File: config.mk
export PLATFORM = ihp-sg13g2
export DESIGN_NAME = fetch_stage_flat
export DESIGN_NICKNAME = d
export VERILOG_FILES = /design/src/rtl/fetch_stage_pkg.sv /design/src/rtl/fetch_stage_if.sv /design/src/rtl/fetch_buffer.sv /design/src/rtl/fetch_stage.sv /design/src/flat_wrapper.sv
export SDC_FILE = /design/constraint.sdc
export NUM_CORES = 1
export LEC_CHECK = 0
export BUFFER_PORTS_ARGS = -buffer_cell sg13g2_buf_2
export CORE_UTILIZATION = 55
export DETAILED_ROUTE_END_ITERATION = 10
export PLACE_DENSITY = 0.89
export SLEW_MARGIN = 10
export SYNTH_ARGS = -nofsm -noshare
export SYNTH_HDL_FRONTEND = slang
export SYNTH_SLANG_ARGS = --single-unit
File: constraint.sdc
create_clock -name clk -period 1.39 [get_ports clk]
set_input_delay 0.2085 -clock clk [delete_from_list [all_inputs] [get_ports clk]]
set_output_delay 0.2085 -clock clk [all_outputs]
set_load 0.005 [all_outputs]
File: src/rtl/fetch_stage_pkg.sv
// Shared pipeline definitions for the front end.
//   NOP_INST         : canonical no-op word (addi x0, x0, 0).
//   DEFAULT_RESET_PC : PC loaded when the core comes out of reset.
//   fetch_entry_t    : {pc, inst} pair carried from fetch into the IF/ID register.
//   pc_next()        : sequential PC step, wraps modulo 2^32.
package fetch_stage_pkg;

  localparam logic [31:0] NOP_INST         = 32'h0000_0013;
  localparam logic [31:0] DEFAULT_RESET_PC = 32'h0100_0000;

  typedef struct packed {
    logic [31:0] pc;
    logic [31:0] inst;
  } fetch_entry_t;

  function automatic logic [31:0] pc_next(input logic [31:0] pc);
    return pc + 32'd4;
  endfunction

endpackage

File: src/rtl/fetch_stage_if.sv
// Handshake/bus bundle around the fetch stage.
//   redirect_valid/redirect_pc : taken branch/jump from execute
//   imem_addr/imem_data        : combinational instruction memory port
//   f_valid/f_pc/f_inst        : buffer head presented to decode
//   d_ready                    : decode accepts the head this cycle
// master = fetch stage side, slave = surrounding pipeline/memory side.
interface fetch_stage_if;

  logic        redirect_valid;
  logic [31:0] redirect_pc;
  logic [31:0] imem_addr;
  logic [31:0] imem_data;
  logic        f_valid;
  logic [31:0] f_pc;
  logic [31:0] f_inst;
  logic        d_ready;

  modport master (
    input  redirect_valid, redirect_pc, imem_data, d_ready,
    output imem_addr, f_valid, f_pc, f_inst
  );

  modport slave (
    output redirect_valid, redirect_pc, imem_data, d_ready,
    input  imem_addr, f_valid, f_pc, f_inst
  );

endinterface

File: src/rtl/fetch_buffer.sv
// Small synchronous FIFO of fetched {pc, inst} pairs.
//   clk, rst     : clock, asynchronous active-high reset
//   push_i       : write wr_entry_i at the tail
//   pop_i        : drop the head (caller only pops when count_o > 0)
//   flush_i      : empty the FIFO, overrides push and pop
//   wr_entry_i   : entry to write
//   head_o       : entry at the read pointer (stale when count_o == 0)
//   count_o      : number of valid entries, 0..DEPTH
// DEPTH must be a power of two >= 2 so the pointers wrap by natural overflow.
module fetch_buffer
  import fetch_stage_pkg::*;
#(
  parameter int DEPTH = 2
) (
  input  logic                         clk,
  input  logic                         rst,
  input  logic                         push_i,
  input  logic                         pop_i,
  input  logic                         flush_i,
  input  fetch_entry_t                 wr_entry_i,
  output fetch_entry_t                 head_o,
  output logic [$clog2(DEPTH+1)-1:0]   count_o
);

  localparam int PW = $clog2(DEPTH);
  localparam int CW = $clog2(DEPTH+1);

  fetch_entry_t    mem_q [DEPTH];
  logic [PW-1:0]   rd_ptr_q, rd_ptr_d;
  logic [PW-1:0]   wr_ptr_q, wr_ptr_d;
  logic [CW-1:0]   count_q,  count_d;

  always_comb begin
    rd_ptr_d = rd_ptr_q;
    wr_ptr_d = wr_ptr_q;
    count_d  = count_q;
    if (flush_i) begin
      rd_ptr_d = '0;
      wr_ptr_d = '0;
      count_d  = '0;
    end else begin
      if (push_i) wr_ptr_d = wr_ptr_q + PW'(1);
      if (pop_i)  rd_ptr_d = rd_ptr_q + PW'(1);
      count_d = count_q + CW'(push_i) - CW'(pop_i);
    end
  end

  always_ff @(posedge clk or posedge rst) begin
    if (rst) begin
      rd_ptr_q <= '0;
      wr_ptr_q <= '0;
      count_q  <= '0;
    end else begin
      rd_ptr_q <= rd_ptr_d;
      wr_ptr_q <= wr_ptr_d;
      count_q  <= count_d;
    end
  end

  // Storage needs no reset: count gates every read of it.
  always_ff @(posedge clk) begin
    if (push_i && !flush_i) mem_q[wr_ptr_q] <= wr_entry_i;
  end

  assign head_o  = mem_q[rd_ptr_q];
  assign count_o = count_q;

endmodule

File: src/rtl/fetch_stage.sv
// Pipeline front end: owns the PC, drives instruction memory, and queues
// fetched {pc, inst} pairs for decode.
//   clk, rst : clock, asynchronous active-high reset
//   bus      : fetch_stage_if.master (redirect, imem port, decode handshake)
// Parameters: RESET_PC (PC after reset), DEPTH (buffer entries, power of two >= 2).
// Redirect beats push/pop; f_* depend only on registered state, never on
// d_ready or redirect_* combinationally.
module fetch_stage
  import fetch_stage_pkg::*;
#(
  parameter logic [31:0] RESET_PC = DEFAULT_RESET_PC,
  parameter int          DEPTH    = 2
) (
  input  logic          clk,
  input  logic          rst,
  fetch_stage_if.master bus
);

  localparam int CW = $clog2(DEPTH+1);

  logic [31:0]   fetch_pc_q, fetch_pc_d;
  logic          push, pop, flush;
  logic [CW-1:0] count;
  fetch_entry_t  head, wr_entry;
  logic          unused_redirect_lsbs;

  assign unused_redirect_lsbs = ^bus.redirect_pc[1:0];

  assign pop   = bus.f_valid && bus.d_ready;
  assign flush = bus.redirect_valid;
  // A pop frees a slot in the same cycle, so a full buffer keeps streaming.
  assign push  = !bus.redirect_valid && ((count < CW'(DEPTH)) || pop);

  assign wr_entry.pc   = fetch_pc_q;
  assign wr_entry.inst = bus.imem_data;

  always_comb begin
    fetch_pc_d = fetch_pc_q;
    if (bus.redirect_valid) fetch_pc_d = {bus.redirect_pc[31:2], 2'b00};
    else if (push)          fetch_pc_d = pc_next(fetch_pc_q);
  end

  always_ff @(posedge clk or posedge rst) begin
    if (rst) fetch_pc_q <= RESET_PC;
    else     fetch_pc_q <= fetch_pc_d;
  end

  fetch_buffer #(
    .DEPTH (DEPTH)
  ) u_buffer (
    .clk        (clk),
    .rst        (rst),
    .push_i     (push),
    .pop_i      (pop),
    .flush_i    (flush),
    .wr_entry_i (wr_entry),
    .head_o     (head),
    .count_o    (count)
  );

  assign bus.imem_addr = fetch_pc_q;
  assign bus.f_valid   = (count != '0);
  assign bus.f_pc      = bus.f_valid ? head.pc   : 32'h0;
  assign bus.f_inst    = bus.f_valid ? head.inst : NOP_INST;

endmodule

File: src/flat_wrapper.sv
// flat-port wrapper written by rule: the top's interface ports become plain ports
module fetch_stage_flat import fetch_stage_pkg::*;
#(
  parameter logic [31:0] RESET_PC = DEFAULT_RESET_PC,
  parameter int          DEPTH    = 2
)
  (clk, rst, bus_redirect_valid, bus_redirect_pc, bus_imem_data, bus_d_ready, bus_imem_addr, bus_f_valid, bus_f_pc, bus_f_inst);
  fetch_stage_if bus_i ();
  input  logic clk;
  input  logic rst;
  input wire logic [$bits(bus_i.redirect_valid)-1:0] bus_redirect_valid;
  input wire logic [$bits(bus_i.redirect_pc)-1:0] bus_redirect_pc;
  input wire logic [$bits(bus_i.imem_data)-1:0] bus_imem_data;
  input wire logic [$bits(bus_i.d_ready)-1:0] bus_d_ready;
  output wire logic [$bits(bus_i.imem_addr)-1:0] bus_imem_addr;
  output wire logic [$bits(bus_i.f_valid)-1:0] bus_f_valid;
  output wire logic [$bits(bus_i.f_pc)-1:0] bus_f_pc;
  output wire logic [$bits(bus_i.f_inst)-1:0] bus_f_inst;
  assign bus_i.redirect_valid = bus_redirect_valid;
  assign bus_i.redirect_pc = bus_redirect_pc;
  assign bus_i.imem_data = bus_imem_data;
  assign bus_i.d_ready = bus_d_ready;
  assign bus_imem_addr = bus_i.imem_addr;
  assign bus_f_valid = bus_i.f_valid;
  assign bus_f_pc = bus_i.f_pc;
  assign bus_f_inst = bus_i.f_inst;
  fetch_stage #(.RESET_PC(RESET_PC), .DEPTH(DEPTH)) u_core (.clk(clk), .rst(rst), .bus(bus_i));
endmodule
File: ihp-sg13g2_excerpts/config.mk
# Some lines of ihp-sg13g2/config.mk
# A value set with ?= is a default, which the design's own settings replace.
export DONT_USE_CELLS += \
sg13g2_lgcp_1 \
sg13g2_sighold \
sg13g2_slgcp_1 \
sg13g2_dfrbp_2
export CORE_MARGIN ?= 17.5
export PLACE_DENSITY ?= 0.65
export MIN_ROUTING_LAYER    ?= Metal2
export MAX_ROUTING_LAYER    ?= Metal5
File: ihp-sg13g2_excerpts/tech.lef
# Some lines of ihp-sg13g2/lef/sg13g2_tech.lef
LAYER Metal2
  TYPE ROUTING ;
  DIRECTION VERTICAL ;
  PITCH 0.48 ;
  WIDTH 0.20 ;
END Metal2
LAYER Metal3
  TYPE ROUTING ;
  DIRECTION HORIZONTAL ;
  PITCH 0.42 ;
  WIDTH 0.20 ;
END Metal3
LAYER Metal4
  TYPE ROUTING ;
  DIRECTION VERTICAL ;
  PITCH 0.48 ;
  WIDTH 0.20 ;
END Metal4
LAYER Metal5
  TYPE ROUTING ;
  DIRECTION HORIZONTAL ;
  PITCH 0.42 ;
  WIDTH 0.20 ;
END Metal5
# Some lines of ihp-sg13g2/lef/sg13g2_stdcell.lef
SITE CoreSite
  CLASS CORE ;
  SIZE 0.48 BY 3.78 ;
END CoreSite
File: ihp-sg13g2_excerpts/setRC.tcl
# Some lines of ihp-sg13g2/setRC.tcl
# kohm/um and pF/um, for estimates until the routed wires are extracted.
set_layer_rc -layer Metal2 -resistance 2.53519E-03 -capacitance 1.69121E-04
set_layer_rc -layer Metal3 -resistance 1.54329E-03 -capacitance 1.82832E-04
set_layer_rc -layer Metal4 -resistance 6.31424E-04 -capacitance 1.66454E-04
set_layer_rc -layer Metal5 -resistance 6.84051E-04 -capacitance 8.57431E-05
set_wire_rc -signal -resistance 2.07259E-03 -capacitance 1.73072E-04
set_wire_rc -clock -resistance 2.48603E-03 -capacitance 1.44812E-04
File: ihp-sg13g2_excerpts/cells.lib
/* Parts of the Liberty data used for synthesis and timing (excerpt, values as in the source).
   Cells: for some kinds of gate, the type with the most instances after synthesis of the first run.
   It also covers part of the worst setup path after synthesis of the first run. Delay tables are
   given for some arcs of that path, cut to the rows and columns near its slews and loads. Other
   cells, attributes and tables are omitted. */
/* ihp-sg13g2/lib/sg13g2_stdcell_typ_1p20V_25C.lib */
library (sg13g2_stdcell_typ_1p20V_25C) {
  delay_model : table_lookup;
  capacitive_load_unit (1,pf);
  leakage_power_unit : "1pW";
  time_unit : "1ns";
  voltage_unit : "1V";
  nom_temperature : 25;
  nom_voltage : 1.2;
  operating_conditions (sg13g2_stdcell_typ_1p20V_25C) {
    process : 1;
    temperature : 25;
    voltage : 1.2;
  }
  lu_table_template (TIMING_DELAY_7x7ds1) {
    variable_1 : input_net_transition;
    variable_2 : total_output_net_capacitance;
  }
  cell (sg13g2_a21oi_1) {
    area : 9.072;
    cell_leakage_power : 114.477;
    pin (Y) {
      direction : "output";
      function : "!((A1*A2)+B1)";
    }
    pin (A1) {
      direction : "input";
      capacitance : 0.00301392;
      rise_capacitance : 0.00298592;
      fall_capacitance : 0.00304192;
    }
    pin (A2) {
      direction : "input";
      capacitance : 0.00304949;
      rise_capacitance : 0.00309582;
      fall_capacitance : 0.00300316;
    }
    pin (B1) {
      direction : "input";
      capacitance : 0.00287829;
      rise_capacitance : 0.0029488;
      fall_capacitance : 0.00280779;
    }
  }
  cell (sg13g2_buf_4) {
    area : 14.5152;
    pin (X) {
      direction : "output";
      function : "A";
      timing () {
        related_pin : "A";
        timing_sense : positive_unate;
        timing_type : combinational;
        cell_fall (TIMING_DELAY_7x7ds1) {
          index_1 ("0.0966, 0.174");
          index_2 ("0.001, 0.0936");
          values ( \
            "0.0998451, 0.165055", \
            "0.124525, 0.191821" \
          );
        }
      }
    }
    pin (A) {
      direction : "input";
      capacitance : 0.00370215;
      rise_capacitance : 0.0038592;
      fall_capacitance : 0.00354511;
    }
  }
  cell (sg13g2_dfrbpq_1) {
    area : 48.9888;
    cell_leakage_power : 510.516;
    pin (Q) {
      direction : "output";
      function : "IQ";
      timing () {
        related_pin : "CLK";
        timing_sense : non_unate;
        timing_type : rising_edge;
        cell_rise (TIMING_DELAY_7x7ds1) {
          index_1 ("0.0186, 0.0966");
          index_2 ("0.001, 0.0234, 0.039");
          values ( \
            "0.156312, 0.221556, 0.264872", \
            "0.193883, 0.259702, 0.303134" \
          );
        }
      }
    }
    pin (CLK) {
      direction : "input";
      capacitance : 0.00276968;
      rise_capacitance : 0.00296935;
      fall_capacitance : 0.00253673;
    }
    pin (D) {
      direction : "input";
      capacitance : 0.00141962;
      rise_capacitance : 0.00140953;
      fall_capacitance : 0.00142972;
    }
    pin (RESET_B) {
      direction : "input";
      capacitance : 0.00508666;
      rise_capacitance : 0.00509659;
      fall_capacitance : 0.00507838;
    }
    ff (IQ,IQN) {
      clear : "RESET_B'";
      clocked_on : "CLK";
      next_state : "D";
    }
  }
  cell (sg13g2_mux2_1) {
    area : 18.144;
    cell_leakage_power : 246.339;
    pin (X) {
      direction : "output";
      function : "(!S*A0)+(S*A1)";
    }
    pin (A0) {
      direction : "input";
      capacitance : 0.00278055;
      rise_capacitance : 0.00282301;
      fall_capacitance : 0.00273808;
    }
    pin (A1) {
      direction : "input";
      capacitance : 0.00288461;
      rise_capacitance : 0.0029269;
      fall_capacitance : 0.00284232;
    }
    pin (S) {
      direction : "input";
      capacitance : 0.00505031;
      rise_capacitance : 0.00509659;
      fall_capacitance : 0.00500403;
    }
  }
  cell (sg13g2_nand2_1) {
    area : 7.2576;
    cell_leakage_power : 81.2456;
    pin (Y) {
      direction : "output";
      function : "!(A*B)";
    }
    pin (A) {
      direction : "input";
      capacitance : 0.00288593;
      rise_capacitance : 0.00292764;
      fall_capacitance : 0.00284422;
    }
    pin (B) {
      direction : "input";
      capacitance : 0.00297812;
      rise_capacitance : 0.00309603;
      fall_capacitance : 0.0028602;
    }
  }
  cell (sg13g2_nand3_1) {
    area : 9.072;
    pin (Y) {
      direction : "output";
      function : "!(A*B*C)";
      timing () {
        related_pin : "B";
        timing_sense : negative_unate;
        timing_type : combinational;
        cell_fall (TIMING_DELAY_7x7ds1) {
          index_1 ("0.0186, 0.0966");
          index_2 ("0.001, 0.0234");
          values ( \
            "0.0533148, 0.188643", \
            "0.0793009, 0.223065" \
          );
        }
      }
    }
    pin (A) {
      direction : "input";
      capacitance : 0.00287977;
      rise_capacitance : 0.00291574;
      fall_capacitance : 0.0028438;
    }
    pin (B) {
      direction : "input";
      capacitance : 0.00300949;
      rise_capacitance : 0.00311491;
      fall_capacitance : 0.00290407;
    }
    pin (C) {
      direction : "input";
      capacitance : 0.00297917;
      rise_capacitance : 0.00310025;
      fall_capacitance : 0.00285809;
    }
  }
  cell (sg13g2_nand4_1) {
    area : 10.8864;
    pin (Y) {
      direction : "output";
      function : "!(A*B*C*D)";
      timing () {
        related_pin : "B";
        timing_sense : negative_unate;
        timing_type : combinational;
        cell_fall (TIMING_DELAY_7x7ds1) {
          index_1 ("0.174, 0.3294");
          index_2 ("0.001, 0.0234");
          values ( \
            "0.115536, 0.311595", \
            "0.142168, 0.366828" \
          );
        }
      }
    }
    pin (A) {
      direction : "input";
      capacitance : 0.00287103;
      rise_capacitance : 0.00290247;
      fall_capacitance : 0.00283958;
    }
    pin (B) {
      direction : "input";
      capacitance : 0.00301034;
      rise_capacitance : 0.00310698;
      fall_capacitance : 0.00291369;
    }
    pin (C) {
      direction : "input";
      capacitance : 0.00302907;
      rise_capacitance : 0.00313842;
      fall_capacitance : 0.00291972;
    }
    pin (D) {
      direction : "input";
      capacitance : 0.00299934;
      rise_capacitance : 0.00312127;
      fall_capacitance : 0.00287742;
    }
  }
  cell (sg13g2_nor3_2) {
    area : 16.3296;
    pin (Y) {
      direction : "output";
      function : "!(A+B+C)";
      timing () {
        related_pin : "C";
        timing_sense : negative_unate;
        timing_type : combinational;
        cell_rise (TIMING_DELAY_7x7ds1) {
          index_1 ("0.0966, 0.174, 0.3294");
          index_2 ("0.001, 0.0468, 0.078");
          values ( \
            "0.0695274, 0.282839, 0.420789", \
            "0.0837911, 0.313448, 0.451341", \
            "0.103388, 0.372808, 0.514885" \
          );
        }
      }
    }
    pin (A) {
      direction : "input";
      capacitance : 0.00575969;
      rise_capacitance : 0.00569391;
      fall_capacitance : 0.00582547;
    }
    pin (B) {
      direction : "input";
      capacitance : 0.0057518;
      rise_capacitance : 0.00575015;
      fall_capacitance : 0.00575344;
    }
    pin (C) {
      direction : "input";
      capacitance : 0.00557185;
      rise_capacitance : 0.00574315;
      fall_capacitance : 0.00540054;
    }
  }
  cell (sg13g2_or4_1) {
    area : 14.5152;
    pin (X) {
      direction : "output";
      function : "(A+B+C+D)";
      timing () {
        related_pin : "B";
        timing_sense : positive_unate;
        timing_type : combinational;
        cell_fall (TIMING_DELAY_7x7ds1) {
          index_1 ("0.0186, 0.0966");
          index_2 ("0.001, 0.0234, 0.039");
          values ( \
            "0.181325, 0.268258, 0.309495", \
            "0.207851, 0.294941, 0.336359" \
          );
        }
      }
    }
    pin (A) {
      direction : "input";
      capacitance : 0.00258785;
      rise_capacitance : 0.00260102;
      fall_capacitance : 0.00257468;
    }
    pin (B) {
      direction : "input";
      capacitance : 0.00249715;
      rise_capacitance : 0.00253225;
      fall_capacitance : 0.00246206;
    }
    pin (C) {
      direction : "input";
      capacitance : 0.00246439;
      rise_capacitance : 0.00251537;
      fall_capacitance : 0.00241342;
    }
    pin (D) {
      direction : "input";
      capacitance : 0.00238229;
      rise_capacitance : 0.00248657;
      fall_capacitance : 0.00227801;
    }
  }
}
---- Use of the excerpt's cells after synthesis of the first run ----
instances and area
  library cell      count  total area (um^2)
  dfrbpq_1          158    7,740.2
  mux2_1            124    2,249.9
  nand2_1           100    725.8
  a21oi_1           61     553.4
  nand3_1           18     163.3
  nand4_1           9      98.0
  buf_4             4      58.1
  nor3_2            3      49.0
  or4_1             3      43.5
  other types (22)  219    2,104.7
  total             699    13,785.8

---- Worst setup path after synthesis of the first run, arc by arc ----
Ideal clock, no wire load.
launch
  path type ............................... reg-to-reg
  clock arrival at the launching flip-flop .. 0.0000 ns
arcs
  library cell  pins      edges         input transition (ns)  fanout  load (pF)  cell delay (ns)
  dfrbpq_1      CLK -> Q  rise -> rise  0.0000                 2       0.0137     0.1843
  buf_8         A -> X    rise -> rise  0.0659                 6       0.0208     0.0866
  nand3_1       B -> Y    rise -> fall  0.0261                 2       0.0108     0.1151
  nor3_2        C -> Y    fall -> rise  0.1148                 9       0.0300     0.2104
  nand4_1       B -> Y    rise -> fall  0.2265                 1       0.0036     0.1479
  buf_4         A -> X    fall -> fall  0.1025                 7       0.0219     0.1165
  or4_1         B -> X    fall -> fall  0.0342                 1       0.0028     0.1938
  nand3_1       A -> Y    fall -> rise  0.0417                 1       0.0014     0.0339
at the end point
  arrival ................................. 1.0886 ns
  data required time ...................... 1.2700 ns
  setup slack ............................. 0.1815 ns

==> results of run 1 <==
-- cell usage in the layout (no fill, tap or decap), drive strengths merged --
cell type | Yosys | layout
nand3b | 1 | 1
xnor2 | 14 | 14
or4 | 3 | 3
a21oi | 61 | 61
and2 | 3 | 3
tiehi | 1 | 124
a22oi | 1 | 1
nand2b | 64 | 64
xor2 | 15 | 15
and4 | 2 | 2
mux2 | 125 | 125
nand3 | 18 | 18
nand4 | 9 | 9
nor2 | 10 | 10
nor4 | 4 | 4
nor3 | 5 | 5
nor2b | 6 | 6
o21ai | 29 | 29
dlygate4sd3 | 0 | 10
inv | 7 | 9
dfrbpq | 158 | 158
nand2 | 100 | 100
and3 | 2 | 2
buf | 60 | 327
tielo | 1 | 4
-- kinds of logic (layout without fill, tap and decap cells) --
kind of cell    count (synthesis)  in the layout  share of synthesized area [%]
simple gates                  227            227                          14.20
mux                           125            125                          16.46
xor+xnor                       29             29                          3.053
flops                         158            158                          56.15
buf+inv                        67            346                          4.027
other cells                     2            128                         0.1053
compound gates                 91             91                          6.001
-- flip-flops by register name (all words and copies together) (netlist names) --
signal,count
u_core.u_buffer.mem_q,124
u_core.bus.imem_addr,30
u_core.u_buffer.count_o,2
u_core.u_buffer.rd_ptr_q,1
u_core.u_buffer.wr_ptr_q,1
-- per-layer routing --
metal | vias to the layer above | global-route usage, %
Metal1 | 3184 | -
Metal2 | 2719 | 25.88
Metal3 | 146 | 15.11
Metal4 | 2 | 0.2497
Metal5 | - | 0
-- layout make-up --
| cell class | count | area share (%) |
|---|---|---|
| Inverter | 7 | 0.2051 |
| Clock buffer | 49 | 8.097 |
| Clock inverter | 2 | 0.05860 |
| Tie cell | 128 | 5.000 |
| Multi-Input combinational cell | 472 | 29.97 |
| Sequential cell | 158 | 41.69 |
| Timing Repair Buffer | 288 | 14.97 |
-- Yosys cell counts (11+ instances only) --
cell type,instances
a21oi_1,61
nand2b_1,64
xnor2_1,14
nand2_1,100
mux2_1,124
xor2_1,15
buf_1,43
buf_2,11
dfrbpq_1,158
o21ai_1,29
nand3_1,18
-- worst paths after layout --
kind / from / end / slack (ns) / cells after the start
setup / recovery: u_core.u_buffer.rd_ptr_q / bus_f_pc[13] / 0.06 / 6
hold / removal: bus_redirect_pc[3] / u_core.bus.imem_addr[3] / 0.02 / 3
setup reg to reg: u_core.bus.imem_addr[17] / u_core.bus.imem_addr[31] / 0.08 / 6
hold reg to reg: u_core.u_buffer.mem_q[1][60] / u_core.u_buffer.mem_q[1][60] / 0.28 / 2
max in group asynchronous: rst / u_core.bus.imem_addr[31] / 0.81 / 4
min in group asynchronous: rst / u_core.bus.imem_addr[6] / 0.26 / 3
-- report_power, final --
group / internal (mW) / switching [mW]
Combinational: 1.18 / 0.895
Clock: 3.41 / 1.48
Sequential: 7.39 / 0.379
Total: 12.0 / 2.76
-- worst max-delay path, stage by stage, from the launching register on --
cell and delay (ns):
dfrbpq_2 0.22, buf_8 0.11, buf_8 0.09, buf_8 0.08, nand2b_1 0.10, a21oi_2 0.08, buf_2 0.09
-- what timing repair did --
item / in CTS / in global routing
resized for setup: 16 / 34
setup buffers: 3 / 11
hold buffers: 6 / 4
cloned: 0 / 0
setup endpoints to repair: 58 / 71
pin swaps: 0 / 9
endpoints found under the hold margin: 6 / 4
==> results.tsv, run 1 <==
stage	metric	value	unit
power	total_power	14.74	mW
drt	drt_iter0_drc	329	
placed_design	place_congestion	0.5364	
cells_and_area	multi_input_area	0.005568	mm2
status	status	complete, but fails checks	
floorplan	n_tap_cell	0	
cells_and_area	synthToLayoutAreaGrowth	34.76	%
placed_design	io_buffers	158	
synth	synth_ff_type	dfrbpq_1	
placed_design	dp.final_hpwl	21080	um
sta	fmaxAchievable	749.8	MHz
cells_and_area	final_cells	1104	
sta	worst_slew_margin_rel	90.11	%
cts	clk_latency	0.37	ns
status	violations	max-fanout violations	
worst_setup_path	worstPathMaxFanout	8	
synth	ys.warnings.count	1	
sta	period_share	95.95	%
drt	wl_per_cell	26.16	um
global_route	grt_pass1_vias	6146	
worst_setup_path	crit_type	register to output pin	
power	p_leak	544.0	nW
drt	route.metal3.wl	11990	um
sta	fin_skew	0.005951	ns
sta	drv_fanout	1	
placed_design	dp_worst_setup_slack	0.04454	ns
drt	drt_pass1_iterations	4	
drt	routed_wl	28880	um
sta	slew_violations	0	
synth	syn_inst	699	
cts	cts_inserted_buffers	49	
floorplan	start_util	56.33	%
cts	cts.path.max_buffers	3	
synth	yosysTopAreaCellShare	56.15	%
worst_setup_path	cp-end-kind	output pin	
drt	wl_metal2	16030	um
cells_and_area	fin_nets	1172	
cts	clock_sinks	158	
floorplan	dieArea	0.03737	mm2
drt	via_per_inst	5.481	
drt	vias	6051	
global_route	grt.overflow.total	0	
sta	rsz0062_at_grt	yes	
worst_setup_path	cp.arrival	1.13	ns
cells_and_area	drive_above_1_share	25.27	%
synth	synth_area	0.01379	mm2
global_route	antenna_found_initial	0	
cts	htreeDepth	5	
cells_and_area	ff_latch_area	0.007746	mm2
cts	cts_tree	done	
floorplan	core-area	0.02447	mm2
global_route	grt.total_usage	10.02	%
power	peakVddDrop	8.662	mV
cells_and_area	fin_util	75.91	%
sta	fin_setup_tns	0	ns
power	power_density	793.5	mW/mm2
global_route	grt_max_degree	17	
placed_design	post_dp_cell_area	0.01655	mm2
cells_and_area	antenna_cells	0	
global_route	grt_pass1_wl	42910	um
drt	highest_layer	Metal5	
drt	dr_wl_metal4	855	um
worst_setup_path	crit_required	1.18	ns
cells_and_area	nFillCells	909	
synth	ys_seq_area_share	56.15	%
synth	syn_area_per_cell	19.72	um2
placed_design	dp.cells	1029	
sta	tightest_slew	0.2480	ns
min_path	hp-class	input port to register	
cts	clock-root-buffer	buf_8	
synth	synth_area_leaders	dfrbpq_1, mux2_1, nand2_1, nand2b_1, a21oi_1	
synth	ys_seq_elements	158	
flow_run	maxCapViolCount	0	
synth	synth_top_area_cell	dfrbpq_1	
sta	fin_hold_ws	0.01880	ns
sta	period_minus_slack	1.334	ns
sta	setup_slack	0.05628	ns
floorplan	die_y	193.3	um
cells_and_area	design_area	0.01858	mm2
sta	finalSetupViolCount	0	
worst_setup_path	cp-start-kind	register	
floorplan	io-pin-count	165	
floorplan	num_rows	41	
cts	clk_pin_slew_worst_paths	0.02	ns
drt	drc	0	
drt	ant_nets	0	
floorplan	die_x	193.3	um
synth	synth_cell_types	31	
sta	finalHoldViolations	0	
Note: power is estimated with default switching activity, not from simulation.
==> run 2: changes to the inputs <==
==> constraint.sdc (replaced) <==
create_clock -name clk -period 1.39 [get_ports clk]
set_input_delay 0.2085 -clock clk [delete_from_list [all_inputs] [get_ports clk]]
set_output_delay 0.2085 -clock clk [all_outputs]
set_load 0.05 [all_outputs]
==> run 2 against run 1 <==
Effect of this change: the flow still finishes with violations (max-fanout violations); fmax down 3.0%; sequential share of layout area down 2.3 points; global-route usage up 0.62 points; first-iteration DRC count up 5.2%; largest power group unchanged.
==> results.tsv, run 2 (same netlist as run 1, synthesis figures left out) <==
stage	metric	value	unit
worst_setup_path	cp_cell_sequence	buf_8, buf_16, buf_8, nand2b_1, a21oi_2, buf_8	
power	p_int	12.40	mW
worst_setup_path	reg2reg_depth	7	
sta	setup_slack	0.01456	ns
drt	wl_metal2	18200	um
floorplan	core-area	0.02447	mm2
placed_design	place_congestion	0.5294	
drt	drt_pass1_iterations	4	
drt	route.metal3.wl	12910	um
cells_and_area	fin_nets	1174	
min_path	hold_end	u_core.bus.imem_addr[8]	
floorplan	n_tap_cell	0	
global_route	grt_pass1_vias	6454	
status	violations	max-fanout violations	
sta	drv_fanout	1	
drt	routed_wl	31990	um
placed_design	dp.final_hpwl	21150	um
worst_setup_path	r2r-end	u_core.bus.imem_addr[31]	
power	clkPwrFrac	31.0	%
power	peakVddDrop	9.581	mV
worst_setup_path	worstPathMaxFanout	7	
sta	fin_hold_ws	0.01053	ns
cts	cts_inserted_buffers	49	
power	netSwitchingPower	3.659	mW
floorplan	start_util	56.33	%
status	status	complete, but fails checks	
worst_setup_path	r2r_setup_slack	0.06	ns
worst_setup_path	crit_type	register to output pin	
sta	fin_skew	0.007822	ns
cts	cts_tree	done	
cts	cts.path.max_buffers	3	
flow_run	maxCapViolCount	0	
cells_and_area	multi_input_area	0.005663	mm2
floorplan	die_y	193.3	um
sta	finalSetupViolCount	0	
min_path	hold_depth	3	
worst_setup_path	crit_family	buffers and inverters	
global_route	use_metal2	27.58	%
drt	ant_nets	0	
min_path	hp-class	input port to register	
cells_and_area	layout_commonest_cell	dfrbpq_1	
cts	clock_sinks	158	
placed_design	dp_worst_setup_slack	0.04272	ns
worst_setup_path	max_stage_delay	0.19	ns
global_route	grt_max_degree	17	
cells_and_area	drive_above_1_share	27.62	%
cells_and_area	antenna_cells	0	
power	power_density	817.6	mW/mm2
power	swShare	22.78	%
power	p_leak	515.7	nW
placed_design	post_dp_cell_area	0.01648	mm2
worst_setup_path	crit_required	1.18	ns
drt	vias	6331	
sta	rsz0062_at_grt	yes	
sta	slew_violations	0	
floorplan	io-pin-count	165	
cells_and_area	largest_reg_flops	124	
drt	via_per_inst	5.714	
sta	fmaxAchievable	727.0	MHz
worst_setup_path	cp.arrival	1.17	ns
cts	clock-root-buffer	buf_8	
sta	finalHoldViolations	0	
min_path	hold_start	bus_redirect_pc[8]	
power	sequentialPowerShare	48.6	%
cts	clk_latency	0.37	ns
worst_setup_path	cp-end-kind	output pin	
drt	wl_per_cell	28.87	um
cells_and_area	synthToLayoutAreaGrowth	42.52	%
cells_and_area	ff_latch_area	0.007749	mm2
global_route	grt_pass1_wl	45220	um
placed_design	io_buffers	158	
sta	period_share	98.95	%
power	total_power	16.06	mW
drt	drt_iter0_drc	346	
cells_and_area	largest_register	u_core.u_buffer.mem_q	
global_route	antenna_found_initial	0	
worst_setup_path	cp-start-kind	register	
worst_setup_path	crit_buf_inv	4	
floorplan	dieArea	0.03737	mm2
worst_setup_path	crit_top_cell	buf_8	
power	power_frac_comb	20.4	%
floorplan	die_x	193.3	um
cts	clk_pin_slew_worst_paths	0.03	ns
sta	period_minus_slack	1.375	ns
global_route	grt.busiest_layer	Metal2	
drt	dr_wl_metal4	877	um
sta	tightest_slew	0.2882	ns
global_route	metal3_usage	16.11	%
global_route	grt.total_usage	10.64	%
cts	htreeDepth	5	
sta	worst_slew_margin_rel	88.51	%
global_route	metal4_usage	0.05946	%
floorplan	num_rows	41	
sta	fin_setup_tns	0	ns
cells_and_area	layout_common_cells	dfrbpq_1, buf_2, mux2_1, tiehi, nand2_1	
worst_setup_path	regToRegStartpoint	u_core.bus.imem_addr[11]	
cells_and_area	design_area	0.01965	mm2
worst_setup_path	slowest_stage	dfrbpq_2	
drt	drc	0	
cells_and_area	nFillCells	805	
global_route	grt.overflow.total	0	
==> run 2: worst max path at each step <==
stage	startpoint	to	slack, ns	cells past startpoint
finish	u_core.u_buffer.rd_ptr_q	bus_f_inst[11]	0.01	6
global route	u_core.u_buffer.rd_ptr_q	bus_f_inst[11]	-0.05	6
CTS	u_core.u_buffer.rd_ptr_q	bus_f_inst[18]	-0.03	6
detailed placement	u_core.bus.imem_addr[8]	u_core.bus.imem_addr[31]	0.04	6
global placement	u_core.bus.imem_addr[12]	u_core.bus.imem_addr[31]	0.09	7
floorplan	u_core.bus.imem_addr[5]	u_core.bus.imem_addr[31]	0.01	6
==> run 2: worst reg2reg max path, stage delays in order (launching register included) <==
cell and delay [ns]:
dfrbpq_1 0.20, nand4_1 0.15, buf_1 0.16, nor2_2 0.15, nand4_1 0.11, buf_1 0.17
or4_1 0.23, nand3_1 0.04
==> run 2: power by group through the flow <==
stage	Sequential, mW	Clock, mW	Combinational, mW
CTS	7.78	4.98	2.89
global route	7.87	5.21	3.47
finish	7.80	4.98	3.28
floorplan	7.82	0	1.76
global placement	7.77	0	2.54
detailed placement	7.81	0	2.60
==> run 2: final cells by class <==
type / instances / area share, %
multi-input cells: 472 / 28.82
clock buffers: 51 / 7.729
repair buffers: 290 / 19.00
flip-flops and latches: 158 / 39.44
clock inverters: 2 / 0.05541
tie cells: 128 / 4.728
inverters: 7 / 0.2216
==> run 2: routing by layer <==
layer	vias to the layer above	share of wire, %
Metal5	-	0
Metal4	0	2.7
Metal2	2995	57
Metal1	3190	-
Metal3	146	40
==> run 2: what timing repair did <==
item                                   in CTS  in global routing
endpoints found under the hold margin      15                  4
gates resized for setup                    91                105
gates cloned                                0                  0
pin swaps                                   3                 18
hold buffers                               14                  4
setup buffers                               2                 16
setup endpoints to repair                  61                 86
==> run 2: metrics by stage <==
step,util (%),instances
after floorplan,-,825
after global placement,67.34,1019
after detailed placement,67.34,1019
after CTS,76.64,1088
after global routing,80.28,1108
final,80.28,1108
